## src/rtl/accel_smoother_if.sv

```systemverilog
// accel_smoother_if
// Groups the sample-in and filtered-out signals of the accelerometer smoother.
//   in_valid        : one-cycle pulse, a raw sample is present on in_x/in_y/in_z
//   in_x/in_y/in_z  : raw signed 16-bit axis samples
//   out_valid       : one-cycle pulse, out_x/out_y/out_z have just been updated
//   out_x/y/z       : signed moving-average results
//   filled          : the averaging window holds only real samples
//   motion          : the filtered output moved by more than the threshold on the last update
//   overrun         : sticky, a sample arrived while the smoother was busy and was dropped
// Modport master drives samples (accelerometer controller side).
// Modport slave is used by the smoother itself.
interface accel_smoother_if;
    logic               in_valid;
    logic signed [15:0] in_x;
    logic signed [15:0] in_y;
    logic signed [15:0] in_z;
    logic               out_valid;
    logic signed [15:0] out_x;
    logic signed [15:0] out_y;
    logic signed [15:0] out_z;
    logic               filled;
    logic               motion;
    logic               overrun;

    modport master (
        output in_valid, in_x, in_y, in_z,
        input  out_valid, out_x, out_y, out_z, filled, motion, overrun
    );

    modport slave (
        input  in_valid, in_x, in_y, in_z,
        output out_valid, out_x, out_y, out_z, filled, motion, overrun
    );
endinterface

```

## src/rtl/accel_smoother.sv

```systemverilog
// accel_smoother
// Three-axis moving-average filter for raw accelerometer samples. Each accepted
// sample is folded into a per-axis circular window of 2^DEPTH_LOG2 entries, one
// axis per cycle, and the averaged result is published with a one-cycle
// out_valid pulse. A motion flag reports large steps in the filtered output.
// Ports:
//   spi_clk : clock, rising edge
//   n_rst   : asynchronous active-low reset
//   bus     : accel_smoother_if.slave (sample in, filtered results and status out)
module accel_smoother #(
    parameter int          DEPTH_LOG2    = 3,
    parameter logic [15:0] MOTION_THRESH = 16'd64
) (
    input  logic             spi_clk,
    input  logic             n_rst,
    accel_smoother_if.slave  bus
);

    localparam int WINDOW = 1 << DEPTH_LOG2;
    localparam int SUM_W  = 16 + DEPTH_LOG2;
    localparam int CNT_W  = DEPTH_LOG2 + 1;

    typedef enum logic [2:0] {
        IDLE,
        AX,
        AY,
        AZ,
        EMIT
    } state_t;

    state_t state;
    state_t next_state;

    logic signed [15:0]      hold_x, hold_y, hold_z;
    logic signed [15:0]      buf_x [WINDOW];
    logic signed [15:0]      buf_y [WINDOW];
    logic signed [15:0]      buf_z [WINDOW];
    logic signed [SUM_W-1:0] sum_x, sum_y, sum_z;
    logic [DEPTH_LOG2-1:0]   wptr;
    logic [CNT_W-1:0]        count;

    logic signed [15:0]      avg_x, avg_y, avg_z;
    logic                    window_full;
    logic                    step_big;

    // The sum carries DEPTH_LOG2 extra bits, so the arithmetic shift always
    // lands back inside 16 bits; >>> floors toward minus infinity.
    assign avg_x = 16'(sum_x >>> DEPTH_LOG2);
    assign avg_y = 16'(sum_y >>> DEPTH_LOG2);
    assign avg_z = 16'(sum_z >>> DEPTH_LOG2);

    assign window_full = (count == CNT_W'(WINDOW));
    assign bus.filled  = window_full;

    // Step size is taken at 17 bits so a full-range swing cannot wrap.
    function automatic logic exceeds(input logic signed [15:0] now_val,
                                     input logic signed [15:0] prev_val);
        logic signed [16:0] diff;
        logic        [16:0] mag;
        diff = 17'(now_val) - 17'(prev_val);
        mag  = diff[16] ? -diff : diff;
        return mag > {1'b0, MOTION_THRESH};
    endfunction

    assign step_big = exceeds(avg_x, bus.out_x) ||
                      exceeds(avg_y, bus.out_y) ||
                      exceeds(avg_z, bus.out_z);

    always_ff @(posedge spi_clk or negedge n_rst) begin
        if (!n_rst) begin
            state <= IDLE;
        end else begin
            state <= next_state;
        end
    end

    always_comb begin
        next_state = state;
        case (state)
            IDLE:    if (bus.in_valid) next_state = AX;
            AX:      next_state = AY;
            AY:      next_state = AZ;
            AZ:      next_state = EMIT;
            EMIT:    next_state = IDLE;
            default: next_state = IDLE;
        endcase
    end

    // Datapath: each axis swaps its oldest window entry for the new sample in
    // its own state, so only one buffer is written per cycle. Empty slots start
    // at zero, which biases the average toward zero until the window fills.
    always_ff @(posedge spi_clk or negedge n_rst) begin
        if (!n_rst) begin
            hold_x        <= '0;
            hold_y        <= '0;
            hold_z        <= '0;
            for (int i = 0; i < WINDOW; i++) begin
                buf_x[i] <= '0;
                buf_y[i] <= '0;
                buf_z[i] <= '0;
            end
            sum_x         <= '0;
            sum_y         <= '0;
            sum_z         <= '0;
            wptr          <= '0;
            count         <= '0;
            bus.out_x     <= '0;
            bus.out_y     <= '0;
            bus.out_z     <= '0;
            bus.out_valid <= 1'b0;
            bus.motion    <= 1'b0;
            bus.overrun   <= 1'b0;
        end else begin
            bus.out_valid <= 1'b0;
            if (bus.in_valid && state != IDLE) begin
                bus.overrun <= 1'b1;
            end
            case (state)
                IDLE: begin
                    if (bus.in_valid) begin
                        hold_x <= bus.in_x;
                        hold_y <= bus.in_y;
                        hold_z <= bus.in_z;
                    end
                end
                AX: begin
                    sum_x       <= sum_x + SUM_W'(hold_x) - SUM_W'(buf_x[wptr]);
                    buf_x[wptr] <= hold_x;
                end
                AY: begin
                    sum_y       <= sum_y + SUM_W'(hold_y) - SUM_W'(buf_y[wptr]);
                    buf_y[wptr] <= hold_y;
                end
                AZ: begin
                    sum_z       <= sum_z + SUM_W'(hold_z) - SUM_W'(buf_z[wptr]);
                    buf_z[wptr] <= hold_z;
                end
                EMIT: begin
                    bus.out_x     <= avg_x;
                    bus.out_y     <= avg_y;
                    bus.out_z     <= avg_z;
                    bus.out_valid <= 1'b1;
                    // Motion is only meaningful once the previous output was a full-window average.
                    bus.motion    <= window_full && step_big;
                    wptr          <= wptr + DEPTH_LOG2'(1);
                    if (!window_full) begin
                        count <= count + CNT_W'(1);
                    end
                end
                default: ;
            endcase
        end
    end

endmodule

```

## src/flat_wrapper.sv

```systemverilog
// flat-port wrapper written by rule: the top's interface ports become plain ports
module accel_smoother_flat 
#(
    parameter int          DEPTH_LOG2    = 3,
    parameter logic [15:0] MOTION_THRESH = 16'd64
)
  (spi_clk, n_rst, bus_in_valid, bus_in_x, bus_in_y, bus_in_z, bus_out_valid, bus_out_x, bus_out_y, bus_out_z, bus_filled, bus_motion, bus_overrun);
  accel_smoother_if bus_i ();
  input  logic spi_clk;
  input  logic n_rst;
  input wire logic [$bits(bus_i.in_valid)-1:0] bus_in_valid;
  input wire logic [$bits(bus_i.in_x)-1:0] bus_in_x;
  input wire logic [$bits(bus_i.in_y)-1:0] bus_in_y;
  input wire logic [$bits(bus_i.in_z)-1:0] bus_in_z;
  output wire logic [$bits(bus_i.out_valid)-1:0] bus_out_valid;
  output wire logic [$bits(bus_i.out_x)-1:0] bus_out_x;
  output wire logic [$bits(bus_i.out_y)-1:0] bus_out_y;
  output wire logic [$bits(bus_i.out_z)-1:0] bus_out_z;
  output wire logic [$bits(bus_i.filled)-1:0] bus_filled;
  output wire logic [$bits(bus_i.motion)-1:0] bus_motion;
  output wire logic [$bits(bus_i.overrun)-1:0] bus_overrun;
  assign bus_i.in_valid = bus_in_valid;
  assign bus_i.in_x = bus_in_x;
  assign bus_i.in_y = bus_in_y;
  assign bus_i.in_z = bus_in_z;
  assign bus_out_valid = bus_i.out_valid;
  assign bus_out_x = bus_i.out_x;
  assign bus_out_y = bus_i.out_y;
  assign bus_out_z = bus_i.out_z;
  assign bus_filled = bus_i.filled;
  assign bus_motion = bus_i.motion;
  assign bus_overrun = bus_i.overrun;
  accel_smoother #(.DEPTH_LOG2(DEPTH_LOG2), .MOTION_THRESH(MOTION_THRESH)) u_core (.spi_clk(spi_clk), .n_rst(n_rst), .bus(bus_i));
endmodule
```

## config.mk

```make
export PLATFORM = ihp-sg13g2
export DESIGN_NAME = accel_smoother_flat
export DESIGN_NICKNAME = d
export VERILOG_FILES = /design/src/rtl/accel_smoother_if.sv /design/src/rtl/accel_smoother.sv /design/src/flat_wrapper.sv
export SDC_FILE = /design/constraint.sdc
export NUM_CORES = 1
export LEC_CHECK = 0
export BUFFER_PORTS_ARGS = -buffer_cell sg13g2_buf_2
export CAP_MARGIN = 20
export CORE_MARGIN = 20
export CORE_UTILIZATION = 45
export CTS_BUF_LIST = sg13g2_buf_16
export DETAILED_ROUTE_END_ITERATION = 16
export PLACE_DENSITY_LB_ADDON = 0.3
export SYNTH_ARGS = -nofsm -noshare
export SYNTH_HDL_FRONTEND = slang
export SYNTH_SLANG_ARGS = --single-unit
```

## constraint.sdc

```tcl
create_clock -name spi_clk -period 3.65 [get_ports spi_clk]
set_clock_uncertainty 0.05 [all_clocks]
set_input_delay 0 -clock spi_clk [delete_from_list [all_inputs] [get_ports spi_clk]]
set_output_delay 0 -clock spi_clk [all_outputs]
set_load 0.02 [all_outputs]
```

## ihp-sg13g2_excerpts/config.mk

```make
# Some lines of ihp-sg13g2/config.mk
# The design's config.mk overrides what is set with ?=.
export DONT_USE_CELLS += \
sg13g2_lgcp_1 \
sg13g2_sighold \
sg13g2_slgcp_1 \
sg13g2_dfrbp_2
export MIN_ROUTING_LAYER    ?= Metal2
export MAX_ROUTING_LAYER    ?= Metal5
```

## ihp-sg13g2_excerpts/tech.lef

```lef
# Some lines of ihp-sg13g2/lef/sg13g2_tech.lef
LAYER Metal2
  TYPE ROUTING ;
  DIRECTION VERTICAL ;
  PITCH 0.48 ;
  WIDTH 0.20 ;
END Metal2
LAYER Metal3
  TYPE ROUTING ;
  DIRECTION HORIZONTAL ;
  PITCH 0.42 ;
  WIDTH 0.20 ;
END Metal3
LAYER Metal4
  TYPE ROUTING ;
  DIRECTION VERTICAL ;
  PITCH 0.48 ;
  WIDTH 0.20 ;
END Metal4
LAYER Metal5
  TYPE ROUTING ;
  DIRECTION HORIZONTAL ;
  PITCH 0.42 ;
  WIDTH 0.20 ;
END Metal5
# Some lines of ihp-sg13g2/lef/sg13g2_stdcell.lef
SITE CoreSite
  CLASS CORE ;
  SIZE 0.48 BY 3.78 ;
END CoreSite
```

## ihp-sg13g2_excerpts/setRC.tcl

```tcl
# Some lines of ihp-sg13g2/setRC.tcl
# Resistance in kohm and capacitance in pF, per um of wire. Final timing uses extracted values instead.
set_layer_rc -layer Metal2 -resistance 2.53519E-03 -capacitance 1.69121E-04
set_layer_rc -layer Metal3 -resistance 1.54329E-03 -capacitance 1.82832E-04
set_layer_rc -layer Metal4 -resistance 6.31424E-04 -capacitance 1.66454E-04
set_layer_rc -layer Metal5 -resistance 6.84051E-04 -capacitance 8.57431E-05
set_wire_rc -signal -resistance 2.07259E-03 -capacitance 1.73072E-04
set_wire_rc -clock -resistance 2.48603E-03 -capacitance 1.44812E-04
```

## ihp-sg13g2_excerpts/cells.lib

```liberty
/* An excerpt, not the whole library; the values are those that the flow read. Cells: for some kinds
   of gate, the type with the most instances after synthesis of run 1. Some cells of the worst setup
   path after layout of run 1 are included. Some of that path's arcs have their delay table, in
   full. Where several tables fit an arc's edges, the slowest sets its delay; tables that set no
   delay on this path are left out. Everything else is left out. */
/* ihp-sg13g2/lib/sg13g2_stdcell_typ_1p20V_25C.lib */
library (sg13g2_stdcell_typ_1p20V_25C) {
  delay_model : table_lookup;
  capacitive_load_unit (1,pf);
  leakage_power_unit : "1pW";
  time_unit : "1ns";
  voltage_unit : "1V";
  input_threshold_pct_fall : 50;
  input_threshold_pct_rise : 50;
  nom_temperature : 25;
  nom_voltage : 1.2;
  output_threshold_pct_fall : 50;
  output_threshold_pct_rise : 50;
  slew_lower_threshold_pct_fall : 20;
  slew_lower_threshold_pct_rise : 20;
  slew_upper_threshold_pct_fall : 80;
  slew_upper_threshold_pct_rise : 80;
  operating_conditions (sg13g2_stdcell_typ_1p20V_25C) {
    process : 1;
    temperature : 25;
    voltage : 1.2;
  }
  lu_table_template (TIMING_DELAY_7x7ds1) {
    variable_1 : input_net_transition;
    variable_2 : total_output_net_capacitance;
  }
  cell (sg13g2_a22oi_1) {
    area : 10.8486;
    pin (Y) {
      direction : "output";
      function : "!((A1*A2)+(B1*B2))";
      timing () {
        related_pin : "B1";
        timing_sense : negative_unate;
        timing_type : combinational;
        when : "(A1 * !A2)";
        cell_rise (TIMING_DELAY_7x7ds1) {
          index_1 ("0.0186, 0.0966, 0.174, 0.3294, 0.6408, 1.263, 2.5074");
          index_2 ("0.001, 0.0234, 0.039, 0.0648, 0.108, 0.18, 0.3");
          values ( \
            "0.0570122, 0.189285, 0.279486, 0.428416, 0.677611, 1.09264, 1.78424", \
            "0.0875936, 0.225227, 0.315707, 0.46484, 0.714441, 1.12967, 1.82213", \
            "0.108453, 0.259634, 0.350844, 0.499918, 0.749359, 1.16515, 1.85599", \
            "0.1374, 0.321113, 0.41991, 0.572738, 0.822456, 1.23777, 1.92887", \
            "0.176961, 0.416226, 0.535882, 0.70812, 0.969771, 1.38781, 2.07851", \
            "0.227735, 0.547114, 0.701041, 0.916426, 1.22169, 1.67299, 2.37297", \
            "0.292571, 0.718108, 0.926576, 1.20906, 1.60081, 2.14383, 2.92616" \
          );
        }
      }
    }
    pin (A1) {
      direction : "input";
      capacitance : 0.00310361;
      rise_capacitance : 0.00308057;
      fall_capacitance : 0.00312665;
    }
    pin (A2) {
      direction : "input";
      capacitance : 0.00309569;
      rise_capacitance : 0.00314706;
      fall_capacitance : 0.00304433;
    }
    pin (B1) {
      direction : "input";
      capacitance : 0.00303787;
      rise_capacitance : 0.00317505;
      fall_capacitance : 0.0029007;
    }
    pin (B2) {
      direction : "input";
      capacitance : 0.00301539;
      rise_capacitance : 0.00307879;
      fall_capacitance : 0.002952;
    }
  }
  cell (sg13g2_buf_1) {
    area : 7.2576;
    cell_leakage_power : 110.317;
    pin (X) {
      direction : "output";
      function : "A";
      timing () {
        related_pin : "A";
        timing_sense : positive_unate;
        timing_type : combinational;
        cell_rise (TIMING_DELAY_7x7ds1) {
          index_1 ("0.0186, 0.0966, 0.174, 0.3294, 0.6408, 1.263, 2.5074");
          index_2 ("0.001, 0.0234, 0.039, 0.0648, 0.108, 0.18, 0.3");
          values ( \
            "0.0497009, 0.115315, 0.158891, 0.230819, 0.350969, 0.551218, 0.884669", \
            "0.0829743, 0.149228, 0.192875, 0.26469, 0.385024, 0.585176, 0.91895", \
            "0.103788, 0.170779, 0.214343, 0.286279, 0.406452, 0.606907, 0.940268", \
            "0.132908, 0.202704, 0.246186, 0.317797, 0.437829, 0.63809, 0.971759", \
            "0.172056, 0.249008, 0.292117, 0.363637, 0.483223, 0.683356, 1.01661", \
            "0.224761, 0.315172, 0.358203, 0.429152, 0.5489, 0.747993, 1.08054", \
            "0.295565, 0.406667, 0.45348, 0.525325, 0.64542, 0.845755, 1.1786" \
          );
        }
      }
    }
    pin (A) {
      direction : "input";
      capacitance : 0.00226339;
      rise_capacitance : 0.00229273;
      fall_capacitance : 0.00223405;
    }
  }
  cell (sg13g2_dfrbpq_1) {
    area : 48.9888;
    cell_leakage_power : 510.516;
    pin (Q) {
      direction : "output";
      function : "IQ";
    }
    pin (CLK) {
      direction : "input";
      capacitance : 0.00276968;
      rise_capacitance : 0.00296935;
      fall_capacitance : 0.00253673;
    }
    pin (D) {
      direction : "input";
      capacitance : 0.00141962;
      rise_capacitance : 0.00140953;
      fall_capacitance : 0.00142972;
    }
    pin (RESET_B) {
      direction : "input";
      capacitance : 0.00508666;
      rise_capacitance : 0.00509659;
      fall_capacitance : 0.00507838;
    }
    ff (IQ,IQN) {
      clear : "RESET_B'";
      clocked_on : "CLK";
      next_state : "D";
    }
  }
  cell (sg13g2_mux2_1) {
    area : 18.144;
    cell_leakage_power : 246.339;
    pin (X) {
      direction : "output";
      function : "(!S*A0)+(S*A1)";
    }
    pin (A0) {
      direction : "input";
      capacitance : 0.00278055;
      rise_capacitance : 0.00282301;
      fall_capacitance : 0.00273808;
    }
    pin (A1) {
      direction : "input";
      capacitance : 0.00288461;
      rise_capacitance : 0.0029269;
      fall_capacitance : 0.00284232;
    }
    pin (S) {
      direction : "input";
      capacitance : 0.00505031;
      rise_capacitance : 0.00509659;
      fall_capacitance : 0.00500403;
    }
  }
  cell (sg13g2_nand2_1) {
    area : 7.2576;
    cell_leakage_power : 81.2456;
    pin (Y) {
      direction : "output";
      function : "!(A*B)";
    }
    pin (A) {
      direction : "input";
      capacitance : 0.00288593;
      rise_capacitance : 0.00292764;
      fall_capacitance : 0.00284422;
    }
    pin (B) {
      direction : "input";
      capacitance : 0.00297812;
      rise_capacitance : 0.00309603;
      fall_capacitance : 0.0028602;
    }
  }
  cell (sg13g2_nand3_1) {
    area : 9.072;
    pin (Y) {
      direction : "output";
      function : "!(A*B*C)";
      timing () {
        related_pin : "C";
        timing_sense : negative_unate;
        timing_type : combinational;
        cell_fall (TIMING_DELAY_7x7ds1) {
          index_1 ("0.0186, 0.0966, 0.174, 0.3294, 0.6408, 1.263, 2.5074");
          index_2 ("0.001, 0.0234, 0.039, 0.0648, 0.108, 0.18, 0.3");
          values ( \
            "0.0571511, 0.192513, 0.285443, 0.439264, 0.696317, 1.12471, 1.839", \
            "0.0828929, 0.223763, 0.317191, 0.471129, 0.728545, 1.15743, 1.87152", \
            "0.099889, 0.250183, 0.344842, 0.499122, 0.756678, 1.18554, 1.8998", \
            "0.123249, 0.295429, 0.395541, 0.55316, 0.811579, 1.24064, 1.95658", \
            "0.153729, 0.37037, 0.482429, 0.65214, 0.919915, 1.35218, 2.06685", \
            "0.191117, 0.4857, 0.621321, 0.817591, 1.11162, 1.56554, 2.29138", \
            "0.248953, 0.650458, 0.832689, 1.07665, 1.42319, 1.93123, 2.70611" \
          );
        }
      }
    }
    pin (A) {
      direction : "input";
      capacitance : 0.00287977;
      rise_capacitance : 0.00291574;
      fall_capacitance : 0.0028438;
    }
    pin (B) {
      direction : "input";
      capacitance : 0.00300949;
      rise_capacitance : 0.00311491;
      fall_capacitance : 0.00290407;
    }
    pin (C) {
      direction : "input";
      capacitance : 0.00297917;
      rise_capacitance : 0.00310025;
      fall_capacitance : 0.00285809;
    }
  }
  cell (sg13g2_o21ai_1) {
    area : 9.072;
    cell_leakage_power : 126.64;
    pin (Y) {
      direction : "output";
      function : "!((A1+A2)*B1)";
    }
    pin (A1) {
      direction : "input";
      capacitance : 0.00337155;
      rise_capacitance : 0.00346418;
      fall_capacitance : 0.00327892;
    }
    pin (A2) {
      direction : "input";
      capacitance : 0.0033406;
      rise_capacitance : 0.00352754;
      fall_capacitance : 0.00315366;
    }
    pin (B1) {
      direction : "input";
      capacitance : 0.00320963;
      rise_capacitance : 0.00329962;
      fall_capacitance : 0.00311964;
    }
  }
}
```

==> Use of the excerpt's cells after synthesis of run 1 <==
{ "synth_cell_usage": {"columns": ["cell", "n", "total_area_um2"], "rows": [
  ["dfrbpq_1", 550, 26943.8],
  ["mux2_1", 525, 9525.6],
  ["buf_1", 302, 2191.8],
  ["nand2_1", 265, 1923.3],
  ["o21ai_1", 234, 2122.8],
  ["a22oi_1", 93, 1008.9],
  ["nand3_1", 69, 626.0],
  ["other types (33)", 1259, 14404.5],
  ["all cells", 3297, 58746.8]
]} }

==> Cell delays on the worst setup path of the routed design of run 1 <==
Extracted parasitics: loads include the wires, and delays are computed at the effective capacitance, not at the whole load.
{ "layout_launch": {"path_kind": "register -> register", "launch_clk_at_ns": 0.3400} }
{ "layout_arcs": {"columns": ["cell", "arc", "edge_in_out", "wire_delay_in_ns", "input_transition_ns", "fanout", "load_pF", "cell_delay_ns"], "rows": [
  ["dfrbpq_1", "CLK -> Q", "rise -> rise", 0.0000, 0.0243, 2, 0.0236, 0.2246],
  ["buf_8", "A -> X", "rise -> rise", 0.0002, 0.1017, 7, 0.0548, 0.1164],
  ["buf_1", "A -> X", "rise -> rise", 0.0010, 0.0420, 3, 0.0268, 0.1346],
  ["buf_2", "A -> X", "rise -> rise", 0.0006, 0.1152, 7, 0.0545, 0.1809],
  ["mux2_1", "S -> X", "rise -> fall", 0.0014, 0.1180, 1, 0.0051, 0.1900],
  ["mux4_1", "A3 -> X", "fall -> fall", 0.0000, 0.0403, 5, 0.0225, 0.2574],
  ["xnor2_1", "B -> Y", "fall -> fall", 0.0005, 0.1020, 2, 0.0125, 0.1535],
  ["xnor2_1", "B -> Y", "fall -> fall", 0.0001, 0.0975, 1, 0.0041, 0.1170],
  ["a22oi_1", "B1 -> Y", "fall -> rise", 0.0000, 0.0574, 3, 0.0141, 0.1512],
  ["and4_1", "B -> X", "rise -> rise", 0.0002, 0.1533, 1, 0.0048, 0.1884],
  ["nand3_1", "C -> Y", "rise -> fall", 0.0000, 0.0462, 2, 0.0072, 0.1043],
  ["and4_2", "D -> X", "fall -> fall", 0.0001, 0.0849, 5, 0.0365, 0.1760],
  ["a21oi_2", "A1 -> Y", "fall -> rise", 0.0013, 0.0744, 4, 0.0179, 0.1125],
  ["nand4_1", "D -> Y", "rise -> fall", 0.0002, 0.1026, 1, 0.0036, 0.1316],
  ["nand4_1", "A -> Y", "fall -> rise", 0.0000, 0.1045, 3, 0.0144, 0.1039],
  ["a22oi_1", "A2 -> Y", "rise -> fall", 0.0002, 0.0923, 3, 0.0147, 0.1392],
  ["nand3_1", "B -> Y", "fall -> rise", 0.0001, 0.1374, 2, 0.0100, 0.1013],
  ["nand2_1", "B -> Y", "rise -> fall", 0.0001, 0.1163, 1, 0.0039, 0.0777],
  ["a221oi_1", "B2 -> Y", "fall -> rise", 0.0000, 0.0663, 1, 0.0065, 0.1744],
  ["buf_2", "A -> X", "rise -> rise", 0.0001, 0.1480, 3, 0.0200, 0.1396],
  ["mux2_1", "S -> X", "rise -> fall", 0.0001, 0.0544, 1, 0.0065, 0.1702],
  ["xnor2_1", "B -> Y", "fall -> fall", 0.0000, 0.0458, 1, 0.0017, 0.0861]
]} }
{ "layout_capture": {"arrival_ns": 3.5772, "required_ns": 3.8162, "setup_slack_ns": 0.2390} }

==> results.json, run 1 <==
{
  "start_kind": "register",
  "synthFlopType": "dfrbpq_1",
  "cpPeakStageDelay_ps": 260,
  "status": "finished with violations",
  "synth_cells": 3297,
  "worstSetupEndpointType": "register",
  "drv_slew": 0,
  "cts_sinks": 550,
  "r2r-start": "u_core.wptr[0]",
  "relSlewSlack": 0.642,
  "nets": 3586,
  "drt-total-wl_mm": 116,
  "cp_common_cell": "xnor2_1",
  "grt_max_degree": 17,
  "final.min_clock_period_ps": 3410,
  "crit_fanout": 7,
  "crit_arrival_ps": 3580,
  "crit_chain": "buf_8 -> buf_1 -> buf_2 -> mux2_1 -> mux4_1 -> xnor2_1 -> xnor2_1 -> a22oi_1 -> and4_1 -> nand3_1 -> and4_2 -> a21oi_2 -> nand4_1 -> nand4_1 -> a22oi_1 -> nand3_1 -> nand2_1 -> a221oi_1 -> buf_2 -> mux2_1 -> xnor2_1",
  "required_ps": 3820,
  "clk_path_buf_depth": 3,
  "cp_slowest_cell": "mux4_1",
  "antenna_found_initial": 1,
  "wl_metal2_mm": 60.7,
  "synth_top_cell_by_area": "dfrbpq_1",
  "synth_xor_xnor_area_share": 0.0578,
  "rrSetupSlack_ps": 240,
  "drc": 0,
  "ys_types": 40,
  "setup-violations-final": 0,
  "cts_tree": "done",
  "synth_compound_area_frac": 0.101,
  "diodes": 0,
  "yosys.area_share.simple": 0.130,
  "tightestPinTransition_ps": 898,
  "die_area_um2": 161000,
  "syn_area_per_cell_um2": 17.8,
  "hold_path.class": "in -> async",
  "drive_gt1_frac": 0.0798,
  "dp_hpwl_mm": 87.1,
  "fanout_violations": 1,
  "route.metal4.wl_mm": 1.98,
  "synth_comb_area_leader": "multiplexers",
  "overflow": 0,
  "yosys_register_bits": 550,
  "viasPerCell": 6.76,
  "die_x_um": 401,
  "globalRouteTotalUtil": 0.0923,
  "synth_top_area_share": 0.459,
  "cts_buffers": 86,
  "start_util": 0.458,
  "synth.area.top_cells": "dfrbpq_1 46%, mux2_1 16%, xnor2_1 4.6%",
  "drt_iter0_markers": 1099,
  "die_h_um": 401,
  "synth_nets": 3348,
  "violations": "fanout limit",
  "wl_metal3_mm": 53.0,
  "area_growth_pct": 9.63,
  "taps": 0,
  "coreArea_um2": 128000,
  "dr.pass1.iters": 5,
  "htreeDepth": 4,
  "ant_nets": 0,
  "dp.cells": 3367,
  "max_cap_violations": 0,
  "hold_viol_final": 0,
  "cts.clk_slew.worst_paths_ps": 30,
  "vias": 24000,
  "syn-cell-area_um2": 58800,
  "cts-root-buf": "buf_16",
  "wire_per_inst_um": 32.6,
  "worstSetupPathType": "reg -> reg",
  "grt_pass1_wl_mm": 176,
  "rows": 94,
  "yosysWarnings": 1,
  "r2r_cells": 21,
  "clock_latency_ps": 340,
  "r2r_end": "u_core.sum_x[18]",
  "portBuffers": 102,
  "finalNonFillerCells": 3545,
  "io_pins": 103,
  "muxShareOfSynthArea": 0.183,
  "gp_congestion": 0.467,
  "max_freq_ghz": 0.293,
  "min_period_over_period": 0.935,
  "grt_pass1_vias": 24600,
  "seq_area_frac_synth": 0.459
}
sequential cells by signal (all words and copies together), names as in the netlist, 19 cells and up:
| register | count |
|---|---|
| u_core.sum_x | 19 |
| u_core.buf_x | 128 |
| u_core.buf_z | 128 |
| u_core.sum_y | 19 |
| u_core.sum_z | 19 |
| u_core.buf_y | 128 |
metal layers:
layer	vias to the layer above	share of wire	global-route usage
Metal1	12300	-	-
Metal2	11300	0.52	0.220
Metal4	2	0.017	0.0000783
Metal3	366	0.46	0.155
Metal5	-	0.00041	0
synth_stat cells (16+ instances only):
library cell  instances
a22oi_1              93
nor2_1              201
xnor2_1             186
buf_4                24
nand2_1             265
or2_1                31
and2_1               52
inv_1               103
a21oi_1             134
nand3_1              69
nor4_1               17
buf_2                36
a21o_1               50
nand4_1              25
xor2_1               48
o21ai_1             234
a221oi_1             60
buf_1               302
nor3_1               41
nor2b_1              50
nand3b_1             16
dfrbpq_1            550
and3_1               20
mux4_1               32
nand2b_1             63
mux2_1              525
cell type report:
class	count	area (um2)
multi-input cells	2258	27800
fillers	7048	63900
repair buffers	533	4680
inverters	106	586
clock inverters	1	7.26
flip-flops and latches	550	26900
clock buffers	97	4400
repair_timing:
action / CTS / global route
hold buffers: 49 / 0
hold endpoints to repair: 50 / 0
endpoints found under the setup margin: 1 / 15
setup buffers: 0 / 31
pin swaps: 0 / 24
gates resized for setup: 1 / 26
critical path: cells and delay by family, from the launching register on:
family / cells / cell delay, ps
AOI/OAI and AO/OA: 4 / 570
xor gates and xnor gates: 3 / 360
buffers and inverters: 4 / 570
DFF: 1 / 220
muxes: 3 / 620
and+or+nand+nor: 7 / 880
metrics by stage:
stage                     setup slack [ps]  area (um2)  hold slack (ps)  TNS [ps]  utilization
after CTS                             33.4       64100             53.0         0        0.500
final                                  239       64400             98.7         0        0.502
after global routing                 -21.2       64400             31.2     -57.2        0.502
after global placement                -173       58800              142      -173        0.459
after floorplan                        587       58800             47.0         0            -
after detailed placement              -229       58800              143      -229        0.459
how the worst max path moves through the flow:
stage | startpoint | end | cells past startpoint
after floorplan | u_core.wptr[1] | u_core.sum_y[18] | 24
after global placement | u_core.sum_z[5] | u_core.bus.motion | 17
after detailed placement | u_core.sum_z[5] | u_core.bus.motion | 17
after CTS | u_core.wptr[1] | u_core.sum_x[17] | 20
after global routing | u_core.wptr[0] | u_core.sum_x[16] | 21
final | u_core.wptr[0] | u_core.sum_x[18] | 21
layout by cell type (no fill, tap or decap), types with 16 or more instances in the layout:
master / instances
buf_2: 141
buf_16: 97
nand3b_1: 16
nand2b_1: 63
a21oi_1: 130
or2_1: 30
and3_1: 20
nand3_1: 69
nor4_1: 16
nand4_1: 25
xor2_1: 48
dlygate4sd3_1: 49
a22oi_1: 93
nor2_1: 201
a21o_1: 49
inv_1: 103
mux4_1: 32
xnor2_1: 186
and2_1: 50
dfrbpq_1: 549
nor3_1: 40
a221oi_1: 60
mux2_1: 524
buf_1: 334
o21ai_1: 234
nand2_1: 265
nor2b_1: 48
cells by family (layout without fill, tap and decap cells):
kind of cell	count (synthesis)	in the layout
AND/OR/NAND/NOR	888	888
flip-flops	550	550
AO/OA/AOI/OAI	578	578
buffers and inverters	489	737
XOR/XNOR	234	234
multiplexers	558	558
Power of run 1 is left out: the tool's default activity adds up to more than one toggle a clock period on the data nets, which glitch-free logic cannot reach.
==> inputs of run 2 (changes only) <==
CORE_UTILIZATION = 60   (was 45)
==> results.json, run 2 (synthesis gave the netlist of run 1 again) <==
{
  "gp_congestion": 0.509,
  "dp_hpwl_mm": 89.9,
  "required_ps": 3810,
  "max_freq_ghz": 0.282,
  "start_kind": "register",
  "layout_commonest_cell": "dfrbpq_1",
  "htreeDepth": 4,
  "grt_most_used_layer": "Metal2",
  "viasPerCell": 7.18,
  "cts-root-buf": "buf_16",
  "final.min_clock_period_ps": 3540,
  "die_x_um": 353,
  "grt_use_metal4": 0.00447,
  "relSlewSlack": 0.740,
  "cts_buffers": 86,
  "io_pins": 103,
  "wire_per_inst_um": 33.3,
  "antenna_found_initial": 0,
  "grt_pass1_vias": 25500,
  "crit_fanout": 7,
  "clock_latency_ps": 340,
  "drt_iter0_markers": 1602,
  "clk_path_buf_depth": 3,
  "drv_slew": 0,
  "die_h_um": 353,
  "rrSetupSlack_ps": 110,
  "max_cap_violations": 0,
  "r2r-start": "u_core.wptr[0]",
  "vias": 25600,
  "cts_tree": "done",
  "r2r_cells": 19,
  "grt_max_degree": 17,
  "mostFrequentLayoutCells": "550 x dfrbpq_1, 524 x mux2_1, 349 x buf_1",
  "nets": 3602,
  "reg.largest.list": "u_core.buf_x: 128 flops, u_core.buf_y: 128 flops, u_core.buf_z: 128 flops",
  "setup-violations-final": 0,
  "drt-total-wl_mm": 119,
  "grt_pass1_wl_mm": 183,
  "diodes": 0,
  "tightestPinTransition_ps": 651,
  "status": "finished with violations",
  "dp.cells": 3383,
  "area_growth_pct": 9.75,
  "start_util": 0.607,
  "hold_path.class": "in -> async",
  "finalNonFillerCells": 3561,
  "drive_gt1_frac": 0.0775,
  "drc": 0,
  "hold_viol_final": 0,
  "overflow": 0,
  "crit_arrival_ps": 3700,
  "portBuffers": 102,
  "dr.pass1.iters": 5,
  "min_period_over_period": 0.970,
  "cts.clk_slew.worst_paths_ps": 30,
  "rows": 82,
  "design_area_um2": 64500,
  "fanout_violations": 1,
  "coreArea_um2": 96900,
  "grt_util_metal3": 0.199,
  "globalRouteTotalUtil": 0.121,
  "taps": 0,
  "timing.critical_path.from": "u_core.wptr[0]",
  "worstSetupPathType": "reg -> reg",
  "cts_sinks": 550,
  "use_metal2": 0.289,
  "violations": "fanout limit",
  "worstSetupEndpointType": "register",
  "ant_nets": 0,
  "die_area_um2": 125000,
  "final_core_util": 0.666,
  "place_area_um2": 58900
}
[run 2: cell count changes in the layout (fill, tap and decap cells not counted), sizes merged]
cell,previous run,this run
buf,581,597
[run 2: repair_timing]
action                                  in CTS  in global routing
hold endpoints to repair                    50                  0
endpoints found under the setup margin       1                 17
hold buffers                                49                  0
resized for setup                            0                 23
pin swaps                                    1                 23
setup buffers                                1                 30
[run 2: through the flow]
step           TNS [ps]  setup WS [ps]  hold WS (ps)
2_1_floorplan         0            587          47.0
5_1_grt            -517          -78.0          67.1
4_1_cts               0           3.14          94.3
3_3_place_gp          0            184           142
3_5_place_dp      -11.9          -11.9           143
6_report              0            109           135
[run 2: layout make-up]
class	count	area, um2
repair buffers	549	4780
inverters	106	586
flip-flops and latches	550	26900
fillers	4345	32400
clock buffers	97	4400
clock inverters	1	7.26
multi-input cells	2258	27800
[run 2: layer usage]
metal | part of all wire | wire length (um)
Metal3 | 0.46 | 54200
Metal2 | 0.49 | 58100
Metal4 | 0.052 | 6210
Metal5 | 0.0013 | 156
[run 2: path summary, 6_finish.rpt]
check,endpoint
max in group asynchronous,u_core.buf_z[79]
setup / recovery,u_core.sum_y[16]
hold / removal,u_core.buf_y[117]
hold reg to reg,u_core.buf_y[118]
min in group spi_clk,u_core.hold_x[6]
setup reg to reg,u_core.sum_y[16]
[run 2: critical path, stage by stage (launching register included)]
cell and delay [ps]:
dfrbpq_1 250, buf_8 130, buf_4 120, buf_2 120, and2_1 260, buf_1 200, a221oi_1 120, o21ai_1 330
nor2_1 160, nor2_1 130, a22oi_1 100, nor3_1 150, a22oi_1 210, or2_2 210, a22oi_1 110, nand3_1 180
a221oi_1 180, buf_2 130, mux2_1 180, xnor2_1 90
Power of run 2 is left out for the same reason.
==> inputs of run 3 (changes only) <==
CORE_MARGIN = 30   (was 20)
CTS_BUF_LIST = sg13g2_buf_8   (was sg13g2_buf_16)
GPL_TIMING_DRIVEN = 0   (was not set)
==> results.json, run 3 (synthesis gave the netlist of run 1 again) <==
{
  "drt_iter0_markers": 2360,
  "die_area_um2": 139000,
  "cts_sinks": 550,
  "portBuffers": 102,
  "required_ps": 3840,
  "antenna_found_initial": 0,
  "htreeDepth": 4,
  "hold_path.class": "in -> reg",
  "rrSetupSlack_ps": -100,
  "hold_viol_final": 0,
  "reg.largest.list": "u_core.buf_x: 128 flops, u_core.buf_y: 128 flops, u_core.buf_z: 128 flops",
  "grt_use_metal4": 0.0120,
  "cts_buffers": 86,
  "violations": "fanout limit, setup timing",
  "endpoint": "u_core.sum_x[15]",
  "min-delay-start": "bus_in_z[11]",
  "area_growth_pct": 13.6,
  "setup-violations-final": 4,
  "rsz0062_at_grt": "true",
  "viasPerCell": 7.22,
  "r2r_cells": 26,
  "fanout_violations": 1,
  "min_period_over_period": 1.03,
  "globalRouteTotalUtil": 0.129,
  "diodes": 0,
  "io_pins": 103,
  "fin_ws_ps": -103,
  "whs_ps": 126,
  "max_freq_ghz": 0.266,
  "timing.critical_path.from": "u_core.wptr[2]",
  "r2r-start": "u_core.wptr[2]",
  "clk_path_buf_depth": 3,
  "coreArea_um2": 96900,
  "drc": 0,
  "cts_tree": "done",
  "grt_pass1_vias": 26800,
  "taps": 0,
  "grt_most_used_layer": "Metal2",
  "ant_nets": 0,
  "rows": 82,
  "worstSetupEndpointType": "register",
  "use_metal2": 0.313,
  "dr.pass1.iters": 7,
  "drv_slew": 0,
  "vias": 28300,
  "clock_latency_ps": 380,
  "grt_max_degree": 17,
  "final.min_clock_period_ps": 3750,
  "crit_arrival_ps": 3940,
  "r2r_end": "u_core.sum_x[15]",
  "relSlewSlack": 0.794,
  "layout_commonest_cell": "buf_1",
  "drive_gt1_frac": 0.102,
  "mostFrequentLayoutCells": "611 x buf_1, 548 x dfrbpq_1, 524 x mux2_1",
  "grt_pass1_wl_mm": 208,
  "crit_fanout": 8,
  "max_cap_violations": 0,
  "nets": 3960,
  "gp_congestion": 0.487,
  "cts-root-buf": "buf_8",
  "overflow": 0,
  "grt_util_metal3": 0.202,
  "wire_per_inst_um": 36.4,
  "die_x_um": 373,
  "start_kind": "register",
  "tightestPinTransition_ps": 516,
  "dp_hpwl_mm": 108,
  "cts.clk_slew.worst_paths_ps": 40,
  "drt-total-wl_mm": 143,
  "start_util": 0.607,
  "worstSetupPathType": "reg -> reg",
  "status": "finished with violations",
  "die_h_um": 373
}
run 3: how the worst min path moves through the flow:
stage / endpoint / slack [ps] / cells past startpoint
2_1_floorplan: u_core.buf_x[0] / 50 / 0
3_3_place_gp: u_core.hold_y[5] / 140 / 2
3_5_place_dp: u_core.hold_y[8] / 140 / 2
4_1_cts: u_core.hold_z[11] / 60 / 3
5_1_grt: u_core.hold_z[11] / 40 / 3
6_report: u_core.hold_z[11] / 130 / 3
run 3: what timing repair did:
action,CTS,global route
pin swaps,37,67
endpoints found under the setup margin,181,18
gates resized for setup,100,80
hold endpoints to repair,50,0
hold buffers,49,0
setup buffers,47,70
run 3: worst max-delay path, cell delays in order (launching register included):
cell and delay, ps:
dfrbpq_1 190, buf_8 90, buf_8 70, buf_2 160
or3_1 140, buf_1 100, o21ai_1 80, a221oi_1 170
buf_2 160, and3_1 150, o21ai_1 70, buf_1 120
and4_1 110, nand3_1 70, nand4_1 320, buf_4 170
a21o_1 130, buf_8 90, nand3_1 40, nand4_1 190
a22oi_1 220, nand3_1 160, buf_2 110, and4_1 90
nor4_2 150, xnor2_1 120, o21ai_1 70
run 3: metal layers:
layer,wire (um),part of all wire
Metal2,68600,0.48
Metal3,61100,0.43
Metal4,12300,0.086
Metal5,781,0.0055
run 3: metrics by stage:
step	cell area [um2]	TNS (ps)	setup WS (ps)	std cells	utilization
after floorplan	58800	0	587	3297	-
after global placement	59700	-1651690	-3200	3399	0.616
after detailed placement	61600	-117700	-1770	3662	0.636
after CTS	65500	0	0.417	3854	0.676
after global routing	66700	-1490	-212	3919	0.689
final	66700	-259	-103	3919	0.689
run 3: area by class of cell:
type	instances	area (um2)
Fill cell	4291	30100
Multi-Input combinational cell	2258	27900
Sequential cell	550	26900
Timing Repair Buffer	531	5370
Buffer	376	3640
Clock buffer	97	2290
Inverter	106	591
Clock inverter	1	7.26
Power of run 3 is left out for the same reason.
